### config.mk
export PLATFORM = ihp-sg13g2
export DESIGN_NAME = decode_mc
export DESIGN_NICKNAME = d
export VERILOG_FILES = /design/src/rtl/decode_mc.sv
export SDC_FILE = /design/constraint.sdc
export NUM_CORES = 1
export LEC_CHECK = 0
export BUFFER_PORTS_ARGS = -buffer_cell sg13g2_buf_4
export CORE_MARGIN = 17
export CORE_UTILIZATION = 45
export CTS_CLUSTER_DIAMETER = 200
export DETAILED_ROUTE_END_ITERATION = 10
export GPL_ROUTABILITY_DRIVEN = 0
export PLACE_DENSITY = 0.79
export SLEW_MARGIN = 20
export SYNTH_ARGS = -nofsm -noshare
export SYNTH_HDL_FRONTEND = slang
export SYNTH_SLANG_ARGS = --single-unit
### constraint.sdc
create_clock -name clk -period 0.83 [get_ports clk]
set_input_delay 0.166 -clock clk [delete_from_list [all_inputs] [get_ports clk]]
set_output_delay 0.166 -clock clk [all_outputs]
set_load 0.02 [all_outputs]
### src/rtl/decode_mc.sv
// Multi-cycle core control decoder: main FSM, ALU/FPU decode, PC logic and a
// start/done handshake with watchdog for variable-latency multiply/FPU units.
module decode_mc #(
  parameter int unsigned MAX_WAIT = 16,
  parameter int unsigned CNT_W    = 5,
  parameter bit          MUL_MC   = 1'b1,
  parameter bit          FPU_MC   = 1'b1
) (
  input  logic       clk,
  input  logic       reset,
  input  logic [1:0] Op,
  input  logic [5:0] Funct,
  input  logic [3:0] Rd,
  input  logic [3:0] MulOp,
  input  logic       ExDone,
  output logic       IRWrite,
  output logic       NextPC,
  output logic       RegW,
  output logic       MemW,
  output logic       AdrSrc,
  output logic       PCS,
  output logic [1:0] ResultSrc,
  output logic [1:0] ALUSrcA,
  output logic [1:0] ALUSrcB,
  output logic [1:0] ImmSrc,
  output logic [1:0] RegSrc,
  output logic [2:0] ALUControl,
  output logic [1:0] FPUControl,
  output logic       ResSrc,
  output logic [1:0] FlagW,
  output logic [1:0] FPUFlagW,
  output logic       MulWrite,
  output logic       ExStart,
  output logic       ExSel,
  output logic       Fault
);

  localparam logic [3:0] FETCH   = 4'd0;
  localparam logic [3:0] DECODE  = 4'd1;
  localparam logic [3:0] MEMADR  = 4'd2;
  localparam logic [3:0] MEMRD   = 4'd3;
  localparam logic [3:0] MEMWB   = 4'd4;
  localparam logic [3:0] MEMWR   = 4'd5;
  localparam logic [3:0] EXR     = 4'd6;
  localparam logic [3:0] EXI     = 4'd7;
  localparam logic [3:0] EXSTART = 4'd8;
  localparam logic [3:0] EXWAIT  = 4'd9;
  localparam logic [3:0] ALUWB   = 4'd10;
  localparam logic [3:0] BRANCH  = 4'd11;
  localparam logic [3:0] HALT    = 4'd12;

  logic [3:0]       state, state_nx;
  logic [CNT_W-1:0] cnt, cnt_nx;
  logic             fault_q, fault_nx;
  logic             is_mul, long_op, wd_hit;
  logic             alu_op, branch, flag_en;
  logic [2:0]       alu_dec;

  assign is_mul  = (Op == 2'b00) && (MulOp == 4'b1001);
  assign long_op = ((Op == 2'b11) && FPU_MC) || (is_mul && MUL_MC);
  assign wd_hit  = (cnt == CNT_W'(MAX_WAIT - 1));
  assign Fault   = fault_q;

  // State, watchdog counter and sticky fault
  always_ff @(posedge clk) begin
    if (reset) begin
      state   <= FETCH;
      cnt     <= '0;
      fault_q <= 1'b0;
    end else begin
      state   <= state_nx;
      cnt     <= cnt_nx;
      fault_q <= fault_nx;
    end
  end

  // ALU operation decode; multiply family and unknown commands handled here
  always_comb begin
    alu_dec = 3'b000;
    if (is_mul) begin
      case (Funct[4:1])
        4'b0000: alu_dec = 3'b100;
        4'b0100: alu_dec = 3'b101;
        4'b0110: alu_dec = 3'b110;
        default: alu_dec = 3'b000;
      endcase
    end else if (Op == 2'b00) begin
      case (Funct[4:1])
        4'b0100: alu_dec = 3'b000;
        4'b0010: alu_dec = 3'b001;
        4'b0000: alu_dec = 3'b010;
        4'b1100: alu_dec = 3'b011;
        default: alu_dec = 3'b000;
      endcase
    end
  end

  // Next state and outputs; everything is forced low while reset is held
  always_comb begin
    state_nx   = state;
    cnt_nx     = cnt;
    fault_nx   = fault_q;
    IRWrite    = 1'b0;
    NextPC     = 1'b0;
    RegW       = 1'b0;
    MemW       = 1'b0;
    AdrSrc     = 1'b0;
    PCS        = 1'b0;
    ResultSrc  = 2'b00;
    ALUSrcA    = 2'b00;
    ALUSrcB    = 2'b00;
    ImmSrc     = 2'b00;
    RegSrc     = 2'b00;
    ALUControl = 3'b000;
    FPUControl = 2'b00;
    ResSrc     = 1'b0;
    FlagW      = 2'b00;
    FPUFlagW   = 2'b00;
    MulWrite   = 1'b0;
    ExStart    = 1'b0;
    ExSel      = 1'b0;
    alu_op     = 1'b0;
    branch     = 1'b0;
    flag_en    = 1'b0;
    if (!reset) begin
      case (state)
        FETCH: begin
          IRWrite   = 1'b1;
          NextPC    = 1'b1;
          ALUSrcA   = 2'b01;
          ALUSrcB   = 2'b10;
          ResultSrc = 2'b10;
          state_nx  = DECODE;
        end
        DECODE: begin
          ALUSrcA   = 2'b01;
          ALUSrcB   = 2'b10;
          ResultSrc = 2'b10;
          if (Op == 2'b01)      state_nx = MEMADR;
          else if (Op == 2'b10) state_nx = BRANCH;
          else if (long_op)     state_nx = EXSTART;
          else if (Funct[5])    state_nx = EXI;
          else                  state_nx = EXR;
        end
        MEMADR: begin
          ALUSrcB  = 2'b01;
          state_nx = Funct[0] ? MEMRD : MEMWR;
        end
        MEMRD: begin
          AdrSrc   = 1'b1;
          state_nx = MEMWB;
        end
        MEMWB: begin
          RegW      = 1'b1;
          ResultSrc = 2'b01;
          state_nx  = FETCH;
        end
        MEMWR: begin
          AdrSrc   = 1'b1;
          MemW     = 1'b1;
          state_nx = FETCH;
        end
        EXR: begin
          alu_op   = 1'b1;
          flag_en  = 1'b1;
          state_nx = ALUWB;
        end
        EXI: begin
          ALUSrcB  = 2'b01;
          alu_op   = 1'b1;
          flag_en  = 1'b1;
          state_nx = ALUWB;
        end
        EXSTART: begin
          ExStart  = 1'b1;
          ExSel    = Op[1];
          cnt_nx   = '0;
          state_nx = EXWAIT;
        end
        EXWAIT: begin
          ExSel  = Op[1];
          alu_op = 1'b1;
          cnt_nx = cnt + CNT_W'(1);
          // A done on the last allowed cycle still completes normally
          if (ExDone) begin
            flag_en  = 1'b1;
            state_nx = ALUWB;
          end else if (wd_hit) begin
            fault_nx = 1'b1;
            state_nx = HALT;
          end
        end
        ALUWB: begin
          RegW     = 1'b1;
          MulWrite = is_mul && ((Funct[3:1] == 3'b100) || (Funct[3:1] == 3'b110));
          state_nx = FETCH;
        end
        BRANCH: begin
          ALUSrcA   = 2'b10;
          ALUSrcB   = 2'b01;
          ResultSrc = 2'b10;
          branch    = 1'b1;
          state_nx  = FETCH;
        end
        HALT:    state_nx = HALT;
        default: state_nx = FETCH;
      endcase
      if (alu_op) ALUControl = alu_dec;
      if (flag_en && (Op == 2'b00))
        FlagW = {Funct[0], Funct[0] & ((alu_dec == 3'b000) || (alu_dec == 3'b001))};
      if (flag_en && (Op == 2'b11))
        FPUFlagW = {Funct[0], 1'b0};
      ImmSrc     = Op;
      RegSrc     = {Op == 2'b01, Op == 2'b10};
      FPUControl = (Op == 2'b11) ? Funct[2:1] : 2'b00;
      ResSrc     = (Op == 2'b11);
      PCS        = ((Rd == 4'd15) & RegW) | branch;
    end
  end

endmodule

Word-level counts from Yosys, hierarchy flattened
Index checks and enable logic that the tools add are counted.
{ "word_totals": {"register_bits": 10, "elab_cells": 108, "out_inout_bits": 30} }
{ "classes": {"n_addsub": 1, "reduce_logical": 21, "eq_ne": 26, "n_mux": 53, "n_bitwise": 4} }
{ "ops": {"columns": ["op", "n"], "rows": [
  ["$eq A4 B4 Y1 const B", 8],
  ["$pmux W4 S8", 1],
  ["$eq A4 B3 Y1 const B", 6],
  ["$mux W1", 24],
  ["$mux W2", 12],
  ["$mux W4", 5],
  ["$eq A4 B2 Y1 const B", 3],
  ["$mux W3", 4],
  ["$pmux W2 S2", 3],
  ["$pmux W5 S2", 1],
  ["$reduce_or A2 Y1", 5],
  ["$pmux W3 S3", 1],
  ["$reduce_or A3 Y1", 3],
  ["$logic_not A4 Y1", 2],
  ["$eq A3 B3 Y1 const B", 2],
  ["$pmux W2 S3", 1],
  ["$add A5 B1 Y5 const B", 1],
  ["$eq A5 B4 Y1 const B", 1],
  ["$eq A2 B2 Y1 const B", 2],
  ["$eq A4 B1 Y1 const B", 1],
  ["$logic_and A1 B1 Y1", 4],
  ["$eq A3 B1 Y1 const B", 1],
  ["$logic_not A3 Y1", 1],
  ["$logic_or A1 B1 Y1", 3],
  ["other kinds (9)", 10]
]} }

Depth between registers and ports, before layout
Gate-level depths: netlist (run 1).
{ "logic_depth": {"ltp_word": 9, "mapped_depth": 6} }

Least setup slack after synthesis (run 1)
Ideal clock, no wire load.
{ "synth_timing": {"kind": "input-to-output", "startpoint": "input port reset", "endpoint": "output port FPUFlagW[1]", "arrival_time_ns": 0.885, "cell_stages": 4, "n_path_buf": 1, "path_slack_ns": -0.221, "path_cell_list": "buf_2 nor2b_1 and2_1 nor2b_1"} }
{ "synth_via": {"elab_chain_cells": 1} }
{ "synth_rtl": {"columns": ["element", "line_no", "source"], "rows": [
  ["from (decl)", "10", "input logic reset,"],
  ["$mux W2", "125", "if (!reset) begin"],
  ["to (decl)", "31", "output logic [1:0] FPUFlagW,"]
]} }
No other way between the ends.

Worst setup path after layout (run 1)
{ "layout_timing": {"startpoint": "register state[2]", "endpoint": "output port PCS"} }
{ "layout_via": {"elab_chain_cells": 7} }
{ "layout_rtl": {"columns": ["element", "line_no", "source"], "rows": [
  ["from (decl)", "52", "logic [3:0] state, state_nx;"],
  ["from (signal assigned)", "71", "state <= state_nx;"],
  ["$eq A4 B4 Y1 / $eq A4 B3 Y1 (equally long branches)", "126", "case (state)"],
  ["$reduce_or A2 Y1 (no source line)", null, null],
  ["$mux W1", "126", null],
  ["$mux W1", "125", null],
  ["$and A1 B1 Y1", "217", "PCS = ((Rd == 4'd15) & RegW) | branch;"],
  ["$or A1 B1 Y1 (*)", "217", null],
  ["$mux W1 (*)", "125", null],
  ["to (decl)", "21", "output logic PCS,"]
]} }
Every way passes the cells marked *; elsewhere a longest branch is shown, timed or not. The select of a mux whose other input is x is not followed.

==> flow_metrics.py, run 1 <==
metrics = {
    "outcome": {
        "status": "finished with violations",
        "violations": "setup timing",
    },
    "synthesis": {
        "synth_cell_types": 31,
        "synth_top_area_cell": "dfrbpq_1",
        "synth_ff_type": "dfrbpq_1",
        "ys_seq_area_share_pct": 25.8,
        "ys_ff_latch": 10,
        "synth_area_leaders": "dfrbpq_1 (26%), nor2b_1 (8.6%), nor2_1 (6.5%)",
        "synth_area_um2": 1900,
        "yosys_warnings": 1,
        "yosys.area.top_type_share_pct": 25.8,
        "syn_avg_cell_area_um2": 12.1,
        "synth_cells": 157,
    },
    "route": {
        "ant_nets": 0,
        "dr.pass1.iters": 4,
        "wl_metal4_um": 1520,
        "viasPerCell": 6.75,
        "detail_route.wl_per_cell_um": 31.8,
        "wl_metal3_um": 3110,
        "drc": 0,
        "drt_iter0_drc": 266,
        "wl_metal2_um": 4430,
        "totalWireLength_um": 9080,
        "vias": 1925,
    },
    "layout": {
        "fin_area_um2": 3730,
        "seqCellArea_um2": 497,
        "fillCellCount": 62,
        "finalCoreUtilization_pct": 95.8,
        "nNetsFinal": 305,
        "multi_input_area_um2": 1410,
        "drive_above_1_share_pct": 43.9,
        "n_antenna_cell": 0,
        "synthToLayoutAreaGrowth_pct": 96.4,
    },
    "timing": {
        "min_period_ns": 1.34,
        "fin_tns_setup_ns": -10.12,
        "fmax_mhz": 745,
        "drv_fanout": 0,
        "max_slew_margin_pct": 90.5,
        "worst_slack_ns": -0.513,
        "hold_viol": 0,
        "worst_pin_slew_ns": 0.239,
        "rsz0062_at_grt": "yes",
        "drv_slew": 0,
        "fin_skew_ns": 0.00647,
        "timing.hold.ws_ns": 0.192,
        "setup_viol": 36,
        "fin_crit_sh_pct": 162,
    },
    "flow_run": {
        "cap_violations": 0,
    },
    "power_and_ir_drop": {
        "p_leak_nw": 66.1,
        "power_density_nw_per_um2": 513,
        "combPwrFrac_pct": 51.8,
        "switching_share_pct": 32.6,
        "p_sw_mw": 0.623,
        "clkPwrFrac_pct": 10.8,
        "power_frac_seq_pct": 37.4,
        "p_int_mw": 1.29,
        "ir_worst_vdd_uv": 5620,
        "power_mw": 1.91,
    },
    "die": {
        "die_h_um": 98.9,
        "core-area_um2": 3890,
        "initial_core_util_pct": 48.8,
        "nWellTaps": 0,
        "die_w_um": 98.9,
        "rows": 16,
        "pin_count": 49,
        "die_area_um2": 9790,
    },
    "setup_path": {
        "cp-end-kind": "output port",
        "crit_fanout": 4,
        "critical_path_required_ns": 0.66,
        "worstSetupPathType": "reg -> out",
        "r2r_start": "state[2]$_SDFFE_PP0P_",
        "critPathLaunchType": "register",
        "critPathArrivalTime_ns": 1.18,
        "worstSetupStartpoint": "state[2]$_SDFFE_PP0P_",
    },
    "placement": {
        "placed_cell_area_um2": 3040,
        "dpl.hpwl_um": 4550,
        "port_buffers": 47,
    },
    "global_routing": {
        "grt_usage_pct": 8.44,
        "grt-ovfl-total": 0,
        "grt_max_degree": 9,
        "antenna_found_initial": 0,
        "grt_pass1_vias": 1467,
        "grt_pass1_wl_um": 9100,
    },
    "clock_tree": {
        "cts_sinks": 10,
        "clk_transition_reported_paths_ns": 0.07,
        "cts_buffers": 3,
        "cts_max_path_buffers": 2,
        "clk_latency_ns": 0.17,
        "clockRootBuffer": "buf_2",
        "htreeDepth": 1,
        "tritoncts": "done",
    },
    "worst_hold_path": {
        "hp-start": "Funct[5]",
        "hold_class": "in -> reg",
    },
}
[state kept, by name, summed over array words and instances (netlist names)]
name / flops
cnt: 5
Fault: 1
state: 4
[routing by layer]
| metal | up-vias | part of all wire (%) | GRT usage, % |
|---|---|---|---|
| Metal2 | 922 | 49 | 24.0 |
| Metal1 | 780 | - | - |
| Metal5 | - | 0.13 | 0 |
| Metal4 | 4 | 17 | 0.153 |
| Metal3 | 219 | 34 | 11.3 |
[per-stage QoR]
stage	setup WS, ns	cells
finish	-0.513	285
global placement	-0.170	263
detailed placement	-0.205	263
floorplan	-0.138	166
CTS	-0.361	276
global route	-0.557	285
[power by group through the flow]
stage          registers, mW  clock network, mW  logic, mW
6_report               0.715              0.206      0.989
3_3_place_gp           0.717                  0      0.619
3_5_place_dp           0.717                  0      0.636
5_1_grt                0.717              0.215       1.04
2_1_floorplan          0.718                  0      0.342
4_1_cts                0.709              0.194      0.747
[synthesized netlist by cell type, drive strengths merged, types with 2 or more instances]
cell type and number:
nand3b 2, nor2 17, and3 2, nor4 5
a21oi 13, and4 3, or2 2, nand4 2
dfrbpq 10, nor2b 18, o21ai 11, a21o 2
buf 10, nand2 7, nor3 10, nand2b 9
xnor2 5, and2 8, inv 10, nand3 6
[timing repair]
item / 4_1_cts / 5_1_grt
setup endpoints to repair: 36 / 35
setup buffers: 9 / 12
gates resized for setup: 38 / 48
pin swaps: 17 / 23
hold buffers: 0 / 0
[cells in the final DEF, fill, tap and decap left out, drive strengths merged, types with 6 or more instances in the layout]
cell      n
o21ai    11
tiehi    10
nand2     7
buf     129
nand3     6
a21oi    13
nand2b    9
inv      10
nor2b    18
nor3     10
dfrbpq   10
and2      8
nor2     17
[layout make-up]
type / count / area share [%]
repair buffers: 125 / 44.1
multi-input cells: 125 / 37.8
flip-flops and latches: 10 / 13.3
tie cells: 11 / 2.14
inverters: 10 / 1.70
clock buffers: 4 / 0.925
[path summary, 6_finish.rpt]
| check | cells after the start | end | slack [ns] |
|---|---|---|---|
| setup / recovery | 6 | PCS | -0.51 |
| hold / removal | 3 | state[0]$_SDFFE_PP0P_ | 0.19 |
| setup reg to reg | 6 | state[1]$_SDFFE_PP0P_ | -0.25 |
| hold reg to reg | 2 | Fault$_SDFFE_PP0P_ | 0.36 |
[cells by family after synthesis]
group	count (synthesis)	synth area share [%]
and+or+nand+nor	92	47.0
AOI/OAI and AO/OA	27	13.6
buffers and inverters	20	8.22
DFF	10	25.8
xor gates and xnor gates	6	4.59
other	2	0.765
[worst max-delay path, cell delays in order (launching register included)]
cell and delay [ns]:
dfrbpq_2 0.21, nand2b_2 0.17, buf_8 0.12, nor3_2 0.13, nor2_2 0.08, o21ai_1 0.15
buf_4 0.16
No activity file was read; power rests on OpenSTA's default activity.
==> inputs of run 2 (changes only) <==
- clock period: 0.83 -> 1.2 ns (I/O delays scaled with it)
==> run 2 against run 1 <==
The run still ends with setup timing unresolved. Count of clock-buffer cells in the layout shrank 1. Register-to-register slack gained 0.24 ns. Global-route usage shrank 0.47 points. First-iteration DRC count shrank 52%. Via count shrank 24%. Core utilization shrank 15 points. Flip-flop and latch count is the same. Combinational power shrank 46%. Critical path depth is the same. Design area shrank 15%. Sequential power shrank 31%. Setup slack gained 0.40 ns. Critical path type unchanged. Largest cell class is now multi-input gates. Highest routed layer unchanged.
==> flow_metrics.py, run 2 (synthesis gave the netlist of run 1 again) <==
metrics = {
    "placement": {
        "port_buffers": 47,
        "place_worst_setup_slack_ns": -0.00267,
        "placed_cell_area_um2": 2720,
        "place_inst": 227,
        "dpl.hpwl_um": 4320,
    },
    "setup_path": {
        "critPathArrivalTime_ns": 1.07,
        "critPathMaxStageDelay_ns": 0.21,
        "r2r_start": "state[2]$_SDFFE_PP0P_",
        "worstSetupPathType": "reg -> out",
        "crit_fanout": 4,
        "cp-end-kind": "output port",
        "critPathBufInv": 2,
        "critPathLaunchType": "register",
        "cp_slowest_cell": "dfrbpq_2",
        "r2r-end": "cnt[3]$_SDFFE_PP0P_",
        "critical_path_required_ns": 0.96,
        "cp_top_family": "simple AND/OR/NAND/NOR gates",
        "reg2regPathDepth": 10,
        "rrSetupSlack_ns": -0.01,
        "crit_chain": "nand2b_2 -> nor3_2 -> o21ai_1 -> buf_2 -> nor2b_1 -> buf_4",
    },
    "layout": {
        "fin_area_um2": 3160,
        "fin_cells": 250,
        "n_antenna_cell": 0,
        "nNetsFinal": 271,
        "finalCoreUtilization_pct": 81.1,
        "drive_above_1_share_pct": 37.2,
        "registers.top_by_ff_count": "cnt",
        "final_cell_mix": "buf_4 (40), buf_1 (29), nor2b_1 (17), buf_8 (14)",
        "largest_reg_flops": 5,
        "synthToLayoutAreaGrowth_pct": 66.3,
        "fillCellCount": 161,
        "layout_commonest_cell": "buf_4",
    },
    "route": {
        "ant_nets": 0,
        "drt_iter0_drc": 128,
        "drc": 0,
        "vias": 1455,
        "detail_route.wl_per_cell_um": 23.7,
        "totalWireLength_um": 5920,
        "wl_metal4_um": 391,
        "wl_metal3_um": 2260,
        "wl_metal2_um": 3260,
        "viasPerCell": 5.82,
        "dr.pass1.iters": 4,
    },
    "power_and_ir_drop": {
        "p_leak_nw": 77.1,
        "ir_worst_vdd_uv": 6400,
        "power_density_nw_per_um2": 365,
    },
    "outcome": {
        "status": "finished with violations",
        "violations": "setup timing",
    },
    "timing": {
        "worst_pin_slew_ns": 0.196,
        "drv_fanout": 0,
        "fmax_mhz": 763,
        "min_period_ns": 1.31,
        "max_slew_margin_pct": 92.2,
        "worst_slack_ns": -0.111,
        "hold_viol": 0,
        "fin_skew_ns": 0.00792,
        "fin_crit_sh_pct": 109,
        "rsz0062_at_grt": "yes",
        "fin_tns_setup_ns": -1.06,
        "drv_slew": 0,
        "setup_viol": 19,
    },
    "worst_hold_path": {
        "min_to": "Fault$_SDFFE_PP0P_",
        "hold_class": "in -> reg",
        "holdPathStages": 2,
        "hp-start": "reset",
    },
    "die": {
        "die_w_um": 98.9,
        "initial_core_util_pct": 48.8,
        "nWellTaps": 0,
        "die_h_um": 98.9,
        "pin_count": 49,
        "rows": 16,
        "core-area_um2": 3890,
        "die_area_um2": 9790,
    },
    "clock_tree": {
        "clk_latency_ns": 0.17,
        "cts_max_path_buffers": 2,
        "clockRootBuffer": "buf_2",
        "clk_transition_reported_paths_ns": 0.07,
        "tritoncts": "done",
        "cts_buffers": 3,
        "htreeDepth": 1,
        "cts_sinks": 10,
    },
    "flow_run": {
        "cap_violations": 0,
    },
    "global_routing": {
        "grt_pass1_vias": 1336,
        "grt_pass1_wl_um": 8760,
        "grt_usage_pct": 7.97,
        "antenna_found_initial": 0,
        "grt-ovfl-total": 0,
        "grt_max_degree": 9,
    },
}
[run 2: layout make-up]
type / count / area, um2 / share of cell area, %
Clock buffer: 3 / 27.2 / 0.863
Inverter: 10 / 59.9 / 1.90
Multi-Input combinational cell: 125 / 1300 / 41.2
Sequential cell: 10 / 494 / 15.6
Tie cell: 11 / 79.8 / 2.53
Timing Repair Buffer: 91 / 1190 / 37.8
[run 2: power breakdown]
group | switching (mW) | internal, mW
registers | 0.0130 | 0.477
logic | 0.259 | 0.277
clock network | 0.0745 | 0.0500
total | 0.346 | 0.804
[run 2: routing by layer]
layer	part of all wire, %	up-vias	GRT usage [%]
Metal4	6.6	2	0
Metal1	-	708	-
Metal2	55	673	22.6
Metal3	38	72	10.8
Metal5	0.085	-	0
[run 2: per-stage QoR]
step	power [mW]	hold WS, ns
after global routing	1.20	0.230
after floorplan	0.723	0.283
final	1.15	0.234
after CTS	1.06	0.240
after detailed placement	0.877	0.300
after global placement	0.867	0.293
[run 2: worst max-delay path by stage]
stage / startpoint / endpoint / slack [ns] / cells past startpoint
after floorplan: reset / FPUFlagW[1] / 0.001 / 4
after global placement: state[1]$_SDFFE_PP0P_ / FlagW[0] / 0.04 / 5
after detailed placement: MulOp[0] / ALUControl[2] / -0.003 / 5
after CTS: state[1]$_SDFFE_PP0P_ / ALUControl[2] / -0.07 / 5
after global routing: state[2]$_SDFFE_PP0P_ / ExStart / -0.17 / 7
final: state[1]$_SDFFE_PP0P_ / FPUFlagW[1] / -0.11 / 6
[run 2: repair_timing]
action / in CTS / in global routing
resized for setup: 30 / 19
hold buffers: 0 / 0
setup buffers: 13 / 7
endpoints found under the setup margin: 14 / 19
pin swaps: 17 / 8
[run 2: worst reg2reg max path, stage by stage (launching register included)]
cell,delay (ns)
dfrbpq_1,0.20
nand2b_2,0.16
buf_1,0.11
buf_8,0.08
buf_2,0.08
nor3_2,0.07
buf_1,0.08
buf_1,0.07
buf_1,0.07
or2_1,0.11
nor2_1,0.05
